<file path="config.mk">
export PLATFORM = ihp-sg13g2
export DESIGN_NAME = mil1553_tx
export DESIGN_NICKNAME = d
export VERILOG_FILES = /design/src/rtl/mil1553_pkg.sv /design/src/rtl/m1553_bit_timer.sv /design/src/rtl/mil1553_tx.sv
export SDC_FILE = /design/constraint.sdc
export NUM_CORES = 1
export LEC_CHECK = 0
export BUFFER_PORTS_ARGS = -buffer_cell sg13g2_buf_2
export CAP_MARGIN = 20
export CORE_MARGIN = 20
export CORE_UTILIZATION = 52
export CTS_CLUSTER_DIAMETER = 60
export DETAILED_ROUTE_END_ITERATION = 8
export PLACE_DENSITY = 0.76
export SLEW_MARGIN = 20
export SYNTH_ARGS = -nofsm -noshare
export SYNTH_HDL_FRONTEND = slang
export SYNTH_SLANG_ARGS = --single-unit
</file>
<file path="constraint.sdc">
create_clock -name clk_8M -period 1.14 [get_ports clk_8M]
set_input_delay 0.228 -clock clk_8M [delete_from_list [all_inputs] [get_ports clk_8M]]
set_output_delay 0.228 -clock clk_8M [all_outputs]
set_load 0.005 [all_outputs]
</file>
<file path="src/rtl/mil1553_pkg.sv">
// Shared constants, word_type encodings and FSM state encoding for the
// MIL-STD-1553 word transmitter.
package mil1553_pkg;

    localparam int CLK_PER_HALF   = 4;
    localparam int SYNC_HALF_CLKS = 12;
    localparam int DATA_BITS      = 16;

    localparam logic [1:0] WT_SYNC_LH = 2'b01;
    localparam logic [1:0] WT_SYNC_HL = 2'b10;

    typedef enum logic [2:0] {
        ST_IDLE,
        ST_SYNC,
        ST_DATA,
        ST_PARITY,
        ST_GAP
    } state_t;

    function automatic logic wt_valid(input logic [1:0] wt);
        return (wt == WT_SYNC_LH) || (wt == WT_SYNC_HL);
    endfunction

endpackage

</file>
<file path="src/rtl/m1553_bit_timer.sv">
// Bit-cell timer: a 3-bit phase counter giving the half-bit indicator and
// the bit-end tick for Manchester data and parity cells.
module m1553_bit_timer
    import mil1553_pkg::*;
(
    input  logic clk_8M,
    input  logic clrn,
    input  logic clr,
    input  logic en,
    output logic second_half,
    output logic bit_end
);

    logic [2:0] phase;

    always_ff @(posedge clk_8M or negedge clrn) begin
        if (!clrn)
            phase <= '0;
        else if (clr)
            phase <= '0;
        else if (en)
            phase <= phase + 3'd1;
    end

    assign second_half = (phase >= 3'(CLK_PER_HALF));
    assign bit_end     = en && (phase == 3'(2 * CLK_PER_HALF - 1));

endmodule

</file>
<file path="src/rtl/mil1553_tx.sv">
// MIL-STD-1553 word transmitter: sync, 16 Manchester data bits, odd parity,
// then a fixed bus-idle gap. Line outputs are registered one clock behind the FSM.
module mil1553_tx
    import mil1553_pkg::*;
#(
    parameter int GAP_CLKS = 32
) (
    input  logic        clk_8M,
    input  logic        clrn,
    input  logic [15:0] data_in,
    input  logic [1:0]  word_type,
    input  logic        start,
    output logic        ready,
    output logic        tx_out,
    output logic        tx_en,
    output logic        done,
    output logic        err
);

    localparam int GAP_W = (GAP_CLKS > 1) ? $clog2(GAP_CLKS) : 1;

    state_t               state, state_nx;
    logic [DATA_BITS-1:0] shreg;
    logic [3:0]           bit_idx;
    logic [4:0]           sync_cnt;
    logic [GAP_W-1:0]     gap_cnt;
    logic                 sync_first, par_bit, rdy_q;
    logic                 accept, timer_clr, timer_en, second_half, bit_end;
    logic                 tx_out_d, tx_en_d, done_d;

    // rdy_q is registered so ready stays low while clrn is asserted
    assign ready     = rdy_q;
    assign accept    = rdy_q && start && wt_valid(word_type);
    assign timer_en  = (state == ST_DATA) || (state == ST_PARITY);
    assign timer_clr = (state_nx != state);

    m1553_bit_timer u_timer (
        .clk_8M      (clk_8M),
        .clrn        (clrn),
        .clr         (timer_clr),
        .en          (timer_en),
        .second_half (second_half),
        .bit_end     (bit_end)
    );

    always_comb begin
        state_nx = state;
        tx_en_d  = 1'b0;
        tx_out_d = 1'b0;
        done_d   = 1'b0;
        case (state)
            ST_IDLE: begin
                if (accept)
                    state_nx = ST_SYNC;
            end
            ST_SYNC: begin
                tx_en_d  = 1'b1;
                tx_out_d = (sync_cnt < 5'(SYNC_HALF_CLKS)) ? sync_first : !sync_first;
                if (sync_cnt == 5'(2 * SYNC_HALF_CLKS - 1))
                    state_nx = ST_DATA;
            end
            ST_DATA: begin
                tx_en_d  = 1'b1;
                tx_out_d = shreg[DATA_BITS-1] ^ second_half;
                if (bit_end && (bit_idx == 4'(DATA_BITS - 1)))
                    state_nx = ST_PARITY;
            end
            ST_PARITY: begin
                tx_en_d  = 1'b1;
                tx_out_d = par_bit ^ second_half;
                done_d   = bit_end;
                if (bit_end)
                    state_nx = ST_GAP;
            end
            ST_GAP: begin
                if (gap_cnt == GAP_W'(GAP_CLKS - 1))
                    state_nx = ST_IDLE;
            end
            default: state_nx = ST_IDLE;
        endcase
    end

    always_ff @(posedge clk_8M or negedge clrn) begin
        if (!clrn) begin
            state    <= ST_IDLE;
            rdy_q    <= 1'b0;
            err      <= 1'b0;
            tx_out   <= 1'b0;
            tx_en    <= 1'b0;
            done     <= 1'b0;
            sync_cnt <= '0;
            gap_cnt  <= '0;
        end else begin
            state    <= state_nx;
            rdy_q    <= (state_nx == ST_IDLE);
            err      <= rdy_q && start && !wt_valid(word_type);
            tx_out   <= tx_out_d;
            tx_en    <= tx_en_d;
            done     <= done_d;
            sync_cnt <= (state == ST_SYNC && state_nx == ST_SYNC) ? sync_cnt + 5'd1 : '0;
            gap_cnt  <= (state == ST_GAP && state_nx == ST_GAP) ? gap_cnt + GAP_W'(1) : '0;
        end
    end

    // Payload, sync polarity and parity are frozen at acceptance
    always_ff @(posedge clk_8M or negedge clrn) begin
        if (!clrn) begin
            shreg      <= '0;
            bit_idx    <= '0;
            sync_first <= 1'b0;
            par_bit    <= 1'b0;
        end else if (accept) begin
            shreg      <= data_in;
            bit_idx    <= '0;
            sync_first <= (word_type == WT_SYNC_HL);
            par_bit    <= ~^data_in;
        end else if (state == ST_DATA && bit_end) begin
            shreg      <= shreg << 1;
            bit_idx    <= bit_idx + 4'd1;
        end
    end

endmodule

</file>
==> results of run 1 <==
-- metrics by stage --
step	hold slack (ps)	total power, W	area (um2)	util, %	setup slack [ps]
2_1_floorplan	278	0.00209	4030	-	23.1
4_1_cts	178	0.00278	4480	61.4	67.2
5_1_grt	172	0.00286	4480	61.4	7.07
3_5_place_dp	252	0.00217	4330	59.2	36.0
3_3_place_gp	248	0.00216	4330	59.2	90.1
6_report	184	0.00276	4480	61.4	83.7
-- final timing paths --
check                                  from         end  cells after the start
worst max-delay path               state[2]    shreg[1]                      5
worst min-delay path            data_in[14]   shreg[14]                      3
worst max register to register     state[2]    shreg[1]                      5
worst min register to register     state[2]    state[1]                      1
max in group asynchronous              clrn  sync_first                      3
min in group asynchronous              clrn  gap_cnt[0]                      1
-- registers in the layout, indices dropped and copies added, names as in the netlist --
signal	count
gap_cnt	5
tx_out	1
err	1
ready	1
sync_first	1
u_timer.phase	3
tx_en	1
state	3
par_bit	1
sync_cnt	5
shreg	16
bit_idx	4
done	1
-- metal layers --
layer / wire [um] / global-route usage, % / vias up
Metal5: 0 / 0 / -
Metal4: 63 / 0 / 0
Metal3: 2570 / 8.17 / 26
Metal1: - / - / 808
Metal2: 2950 / 13.2 / 626
-- power by group --
part / switching (W) / total (W) / internal, W
sequential: 0.000000000000000000202 / 0.00201 / 0.00201
combinational: 0.0000719 / 0.000134 / 0.0000617
clock: 0.000317 / 0.000620 / 0.000303
-- kinds of logic after synthesis --
group           Yosys count
compound gates           17
flops                    43
buf+inv                  15
simple gates             65
mux                      30
xor+xnor                 31
-- area by class of cell --
type	instances	area (um2)	area share, %
timing repair buffer	49	457	10.2
multi-input combinational	143	1730	38.6
clock inverter	5	27.2	0.607
clock buffer	9	131	2.91
inverter	6	32.7	0.728
sequential	43	2110	47.0
-- layout by cell type (no fill, tap or decap), types with 10 or more instances in the layout --
master    count
inv_1        11
nor2_1       25
xnor2_1      21
buf_2        30
nand2_1      11
buf_1        15
dfrbpq_1     43
buf_4        11
mux2_1       28
xor2_1       10
-- critical path, delay by kind of cell, from the launching register on --
kind                   cells  cell delay [ps]
buffers and inverters      1              170
DFF                        1              180
muxes                      2              300
and+or+nand+nor            2              290
==> flow_metrics.py, run 1 <==
metrics = {
    "synth": {
        "synthSimpleGateAreaFrac_pct": 14.0,
        "synth-seq-cells": 43,
        "synthTopCellsByCount": "43 x dfrbpq_1, 28 x mux2_1, 25 x nor2_1",
        "synth_ff_type": "dfrbpq_1",
        "seq_area_frac_synth_pct": 52.3,
        "synth_fp_nets": 222,
        "synthTopCellsByArea": "dfrbpq_1 52%, mux2_1 13%, xnor2_1 7.6%",
        "syn_avg_cell_area_um2": 20.1,
        "synth_area_leader_cell": "dfrbpq_1",
        "syn_inst": 201,
        "synth_xor_area_share_pct": 11.2,
        "synth_compound_area_share_pct": 4.14,
        "synth_comb_area_leader": "simple AND/OR/NAND/NOR gates",
        "synth_top_area_share_pct": 52.3,
        "syn_area_mm2": 0.00403,
        "synth_mux_area_share_pct": 13.6,
        "synth_warnings": 1,
        "yosysMostFrequentCell": "dfrbpq_1",
        "synth_cell_type_count": 29,
    },
    "worst_setup_path": {
        "endpoint_kind": "flip-flop",
        "worst_path_max_delay_cell": "mux2_1",
        "crit_path_cell_trace": "nand2b_2 > nor3_2 > buf_2 > mux2_1 > mux2_1",
        "reg2reg_slack_ps": 80,
        "arrival_ps": 1170,
        "critPathKind": "flip-flop to flip-flop",
        "start_kind": "flip-flop",
        "crit_required_ps": 1250,
        "critical-path-max-stage-delay_ps": 190,
        "crit_top_cell": "mux2_1",
        "critPathMaxFanout": 7,
    },
    "place": {
        "dpl.cell_count": 241,
        "hpwlAfterDp_um": 4430,
        "numPortBuffers": 25,
        "place.gp.congestion": 0.488,
    },
    "cells_and_area": {
        "fin_nets": 273,
        "drive_gt1_share_pct": 19.2,
        "diodes": 0,
        "fillers": 384,
        "instances_no_fill": 255,
        "syn_to_final_growth_pct": 11.2,
    },
    "detailed_routing": {
        "via_count": 1460,
        "totalWireLength_um": 5590,
        "drtAntennaViolNets": 0,
        "drtIter0Drc": 73,
        "drt-wirelength-per-cell_um": 21.9,
        "drc_errors": 0,
        "drt_pass1_iterations": 4,
        "routed_via_density": 5.73,
    },
    "power_and_ir_drop": {
        "p_leak_nw": 199,
        "powerDensity_mw_per_mm2": 617,
        "ir_drop_mv": 6.59,
    },
    "floorplanning": {
        "initial_utilization_pct": 55.2,
        "rows": 22,
        "die_w_um": 128,
        "dieArea_mm2": 0.0164,
        "die_y_um": 128,
        "io_pins": 26,
        "tap_cells": 0,
        "core_region_area_mm2": 0.00730,
    },
    "clocking": {
        "cts_tree": "done",
        "post_cts.repair.setup_buffers": 0,
        "cts_resized": 0,
        "h-tree-depth": 3,
        "cts-root-buf": "buf_4",
        "clkTransAtPathRegs_ps": 40,
        "clk_latency_ps": 230,
        "clockBufferDepth": 2,
        "numCtsBuffers": 9,
        "hold_buffers": 0,
        "cts_sinks": 43,
    },
    "timing": {
        "period_needed_ps": 1060,
        "finalCritPeriodShare_pct": 92.7,
        "tightest_slew_ps": 187,
        "fin_tns_setup_ps": 0,
        "finalHoldViolations": 0,
        "setup_viol": 0,
        "clock-skew-final_ps": 4.31,
        "rsz0062_at_grt": "no",
        "drv_fanout": 0,
        "slew_headroom_pct": 92.6,
        "fmax_ghz": 0.947,
        "slew_violations": 0,
    },
    "worst_hold_path": {
        "hp-class": "primary input to flip-flop",
    },
    "global_route": {
        "grt_max_degree": 9,
        "grt_overflow": 0,
        "antenna_found_initial": 0,
        "grt_pass1_wl_um": 9230,
        "grt_use_total_pct": 5.18,
        "first_global_vias": 1568,
    },
    "run_status": {
        "status": "complete, no violations",
    },
    "run": {
        "cap_viol_max_count": 0,
    },
}
Note: power is estimated with default switching activity, not from simulation.
==> inputs of run 2 (changes only) <==
--- a/config.mk
+++ b/config.mk
@@ -12,6 +12,8 @@
 export CTS_CLUSTER_DIAMETER = 60
 export DETAILED_ROUTE_END_ITERATION = 8
 export PLACE_DENSITY = 0.76
+export SETUP_SLACK_MARGIN = 0.3
+export SKIP_CTS_REPAIR_TIMING = 1
 export SLEW_MARGIN = 20
 export SYNTH_ARGS = -nofsm -noshare
 export SYNTH_HDL_FRONTEND = slang
==> flow_metrics.py, run 2 (same netlist as run 1, synthesis figures left out) <==
metrics = {
    "floorplanning": {
        "die_w_um": 128,
        "dieArea_mm2": 0.0164,
        "tap_cells": 0,
        "core_region_area_mm2": 0.00730,
        "die_y_um": 128,
        "io_pins": 26,
        "rows": 22,
        "initial_utilization_pct": 55.2,
    },
    "detailed_routing": {
        "drt_pass1_iterations": 4,
        "totalWireLength_um": 6020,
        "drtAntennaViolNets": 0,
        "drtIter0Drc": 32,
        "drc_errors": 0,
        "drt-wirelength-per-cell_um": 22.1,
        "routed_via_density": 5.62,
        "via_count": 1528,
    },
    "worst_setup_path": {
        "critical-path-max-stage-delay_ps": 200,
        "critPathTopFamily": "multiplexers",
        "reg2regPathDepth": 6,
        "critPathMaxFanout": 8,
        "reg2reg_slack_ps": 90,
        "endpoint_kind": "flip-flop",
        "crit_path_cell_trace": "nand2b_2 > nor3_2 > buf_8 > buf_16 > mux2_2 > mux2_1",
        "critPathKind": "flip-flop to flip-flop",
        "worst_path_max_delay_cell": "dfrbpq_2",
        "arrival_ps": 1170,
        "path_buf_inv": 2,
        "crit_required_ps": 1250,
        "start_kind": "flip-flop",
        "r2r_start": "state[2]",
        "r2r_end": "shreg[3]",
    },
    "cells_and_area": {
        "fin_nets": 290,
        "fin_util_pct": 65.6,
        "diodes": 0,
        "design_area_mm2": 0.00480,
        "final_cell_mix": "36 x dfrbpq_1, 30 x buf_2, 28 x mux2_1",
        "fillers": 329,
        "reg_top3": "shreg x16, gap_cnt x5, sync_cnt x5",
        "syn_to_final_growth_pct": 18.9,
        "regMostFlops": "shreg",
        "largest_reg_flops": 16,
        "drive_gt1_share_pct": 26.1,
        "mostFrequentLayoutCell": "dfrbpq_1",
    },
    "global_route": {
        "groute.layer.metal3.usage_pct": 8.01,
        "first_global_vias": 1541,
        "use_metal2_pct": 13.3,
        "grt_max_degree": 9,
        "grt_overflow": 0,
        "antenna_found_initial": 0,
        "grt_pass1_wl_um": 9070,
        "gr-usage-metal4_pct": 0,
        "grt_use_total_pct": 5.17,
        "top_usage_layer": "Metal2",
    },
    "worst_hold_path": {
        "min_from": "data_in[14]",
        "hold_end": "shreg[14]",
        "whs_path_depth": 3,
        "hp-class": "primary input to flip-flop",
    },
    "timing": {
        "slew_violations": 0,
        "tightest_slew_ps": 229,
        "finalHoldViolations": 0,
        "drv_fanout": 0,
        "finalCritPeriodShare_pct": 92.3,
        "rsz0062_at_grt": "yes",
        "post-route-worst-setup-slack_ps": 88.2,
        "period_needed_ps": 1050,
        "slew_headroom_pct": 90.9,
        "fin_tns_setup_ps": 0,
        "clock-skew-final_ps": 3.72,
        "setup_viol": 0,
        "fmax_ghz": 0.951,
    },
    "power_and_ir_drop": {
        "powerDensity_mw_per_mm2": 580,
        "switchingPower_w": 0.000402,
        "p_leak_nw": 194,
        "seq_power_share_pct": 72.3,
        "ir_drop_mv": 7.43,
        "switching_share_pct": 14.5,
        "power_frac_comb_pct": 4.6,
        "clockPowerShare_pct": 23.1,
        "p_int_w": 0.00238,
    },
    "clocking": {
        "clkTransAtPathRegs_ps": 50,
        "clk_latency_ps": 230,
        "cts-root-buf": "buf_4",
        "h-tree-depth": 3,
        "clockBufferDepth": 2,
        "cts_sinks": 43,
        "cts_tree": "done",
        "numCtsBuffers": 9,
    },
    "run": {
        "cap_viol_max_count": 0,
    },
    "place": {
        "preCtsSetupSlack_ps": 48.1,
        "numPortBuffers": 25,
        "place.gp.congestion": 0.493,
        "placed_cell_area_mm2": 0.00435,
        "hpwlAfterDp_um": 4340,
    },
    "run_status": {
        "status": "complete, no violations",
    },
}
[run 2: changes by cell type in the layout (fill, tap and decap cells not counted), moves of 2 or more]
cell      previous run  this run
nand2_1             11         8
dfrbpq_2             0         7
dfrbpq_1            43        36
nor2_2               0         2
nor2_1              25        23
nand2_2              1         4
buf_8                2         9
buf_1               15        25
[run 2: stage by stage]
step | total power (W) | hold slack, ps | cells
4_1_cts | 0.00281 | 162 | 257
3_3_place_gp | 0.00216 | 264 | 243
5_1_grt | 0.00287 | 160 | 272
6_report | 0.00278 | 170 | 272
2_1_floorplan | 0.00210 | 280 | 201
3_5_place_dp | 0.00216 | 269 | 243
[run 2: power by group through the flow]
stage           logic, W  clock network [W]  registers (W)
5_1_grt         0.000139           0.000726        0.00201
6_report        0.000127           0.000642        0.00201
3_5_place_dp    0.000127                  0        0.00204
2_1_floorplan  0.0000583                  0        0.00204
3_3_place_gp    0.000125                  0        0.00204
4_1_cts         0.000128           0.000669        0.00201
[run 2: area by class of cell]
type | instances | area [um2] | area share (%)
clock buffer | 9 | 131 | 2.72
clock inverter | 5 | 27.2 | 0.568
multi-input combinational | 143 | 1760 | 36.7
sequential | 43 | 2120 | 44.2
inverter | 6 | 32.7 | 0.681
timing repair buffer | 66 | 726 | 15.1
[run 2: worst max-delay path by stage]
stage                 start    endpoint  slack [ps]  cells past startpoint
2_1_floorplan      state[2]   shreg[10]          60                      7
3_3_place_gp   word_type[0]    shreg[2]          70                      6
3_5_place_dp   word_type[0]    shreg[1]          50                      6
4_1_cts            state[2]    shreg[3]          40                      5
5_1_grt            state[2]  bit_idx[3]          40                      6
6_report           state[2]    shreg[3]          90                      6
[run 2: worst reg2reg max path, stage by stage, from the launching register on]
cell and delay [ps]:
dfrbpq_2 200, nand2b_2 140, nor3_2 120, buf_8 120, buf_16 80, mux2_2 170
mux2_1 120
[run 2: layer usage]
| layer | wire (um) | share of wire, % |
|---|---|---|
| Metal2 | 3280 | 55 |
| Metal4 | 223 | 3.7 |
| Metal3 | 2510 | 42 |
| Metal5 | 0 | 0 |
==> inputs of run 3 (changes only) <==
--- a/config.mk
+++ b/config.mk
@@ -11,7 +11,7 @@
 export CORE_UTILIZATION = 52
 export CTS_CLUSTER_DIAMETER = 60
 export DETAILED_ROUTE_END_ITERATION = 8
-export PLACE_DENSITY = 0.76
+export PLACE_DENSITY = 0.77
 export SETUP_SLACK_MARGIN = 0.3
 export SKIP_CTS_REPAIR_TIMING = 1
 export SLEW_MARGIN = 20
==> flow_metrics.py, run 3 (same netlist as run 1, synthesis figures left out) <==
metrics = {
    "cells_and_area": {
        "instances_no_fill": 258,
        "fillers": 360,
        "fin_nets": 276,
        "diodes": 0,
        "final_cell_mix": "41 x dfrbpq_1, 31 x buf_2, 28 x mux2_1",
        "design_area_mm2": 0.00458,
        "largest_reg_flops": 16,
        "multiInputGateArea_mm2": 0.00175,
        "regMostFlops": "shreg",
        "reg_top3": "shreg x16, gap_cnt x5, sync_cnt x5",
        "seq_area_mm2": 0.00211,
        "mostFrequentLayoutCell": "dfrbpq_1",
        "drive_gt1_share_pct": 24.0,
        "syn_to_final_growth_pct": 13.5,
    },
    "clocking": {
        "clockBufferDepth": 2,
        "cts-root-buf": "buf_4",
        "cts_sinks": 43,
        "clk_latency_ps": 230,
        "h-tree-depth": 3,
        "cts_tree": "done",
        "numCtsBuffers": 9,
        "clkTransAtPathRegs_ps": 40,
    },
    "global_route": {
        "grt_max_degree": 9,
        "grt_pass1_wl_um": 9200,
        "grt_overflow": 0,
        "antenna_found_initial": 0,
        "first_global_vias": 1575,
        "grt_use_total_pct": 5.18,
    },
    "worst_setup_path": {
        "critPathKind": "flip-flop to flip-flop",
        "reg2regPathDepth": 5,
        "r2r_start": "state[2]",
        "r2r_end": "shreg[12]",
        "critPathMaxFanout": 8,
        "arrival_ps": 1190,
        "critPathTopFamily": "simple AND/OR/NAND/NOR gates",
        "start_kind": "flip-flop",
        "worst_path_max_delay_cell": "dfrbpq_2",
        "crit_top_cell": "mux2_1",
        "endpoint_kind": "flip-flop",
        "path_buf_inv": 1,
        "crit_path_cell_trace": "nand2b_2 > nor3_2 > buf_8 > mux2_1 > mux2_1",
        "reg2reg_slack_ps": 70,
        "critical-path-max-stage-delay_ps": 200,
        "crit_required_ps": 1250,
    },
    "floorplanning": {
        "die_w_um": 128,
        "tap_cells": 0,
        "die_y_um": 128,
        "core_region_area_mm2": 0.00730,
        "initial_utilization_pct": 55.2,
        "rows": 22,
        "dieArea_mm2": 0.0164,
        "io_pins": 26,
    },
    "power_and_ir_drop": {
        "total_power_w": 0.00278,
        "powerDensity_mw_per_mm2": 608,
        "ir_drop_mv": 3.35,
        "p_leak_nw": 199,
    },
    "timing": {
        "finalHoldViolations": 0,
        "fmax_ghz": 0.931,
        "drv_fanout": 0,
        "clock-skew-final_ps": 5.64,
        "finalCritPeriodShare_pct": 94.2,
        "rsz0062_at_grt": "yes",
        "setup_viol": 0,
        "tightest_slew_ps": 213,
        "slew_violations": 0,
        "period_needed_ps": 1070,
        "slew_headroom_pct": 91.5,
    },
    "detailed_routing": {
        "drt_pass1_iterations": 4,
        "wl_metal4_um": 89,
        "totalWireLength_um": 5770,
        "wl_metal2_um": 3280,
        "drt-wirelength-per-cell_um": 22.4,
        "drc_errors": 0,
        "drtIter0Drc": 80,
        "routed-wl-metal3_um": 2400,
        "via_count": 1445,
        "routed_via_density": 5.60,
        "drtAntennaViolNets": 0,
    },
    "run": {
        "cap_viol_max_count": 0,
    },
    "place": {
        "placed_cell_area_mm2": 0.00434,
        "numPortBuffers": 25,
        "dpl.cell_count": 241,
        "hpwlAfterDp_um": 4340,
        "place.gp.congestion": 0.508,
    },
    "worst_hold_path": {
        "hold_end": "shreg[14]",
        "hp-class": "primary input to flip-flop",
        "whs_path_depth": 3,
        "min_from": "data_in[14]",
    },
    "run_status": {
        "status": "complete, no violations",
    },
}
## run 3: per-stage QoR
step,utilization [%],setup TNS (ps),worst slack (ps),hold slack [ps]
finish,62.7,0,66.1,180
global route,62.7,-7.09,-3.52,164
CTS,61.5,0,74.9,172
detailed placement,59.4,0,27.2,268
global placement,59.4,0,74.9,259
floorplan,-,0,56.9,280
## run 3: tightest hold or removal path, stage by stage
cell	delay (ps)
buf_2	70
nand2_1	40
o21ai_1	40
## run 3: how the worst max path moves through the flow
| stage | slack [ps] | depth (start not counted) | startpoint | end |
|---|---|---|---|---|
| 2_1_floorplan | 60 | 7 | state[2] | shreg[10] |
| 3_3_place_gp | 70 | 6 | word_type[0] | shreg[3] |
| 3_5_place_dp | 30 | 6 | word_type[0] | shreg[4] |
| 4_1_cts | 70 | 5 | state[1] | shreg[12] |
| 5_1_grt | -4 | 5 | state[2] | shreg[2] |
| 6_report | 70 | 5 | state[2] | shreg[12] |
## run 3: layer usage
layer	share of wire (%)	track usage, %	vias up
Metal3	42	8.28	20
Metal1	-	-	819
Metal2	57	13.0	606
Metal4	1.5	0.0291	0
Metal5	0	0	-
## run 3: area by class of cell
cell class / instances / share of cell area [%]
clock buffers: 9 / 2.85
clock inverters: 5 / 0.595
inverters: 6 / 0.713
multi-input cells: 143 / 38.3
flip-flops and latches: 43 / 46.1
repair buffers: 52 / 11.4
## run 3: power by group
part / switching (W) / internal (W)
Sequential: 0.000000000000000000177 / 0.00201
Clock: 0.000341 / 0.000303
Combinational: 0.0000622 / 0.0000650
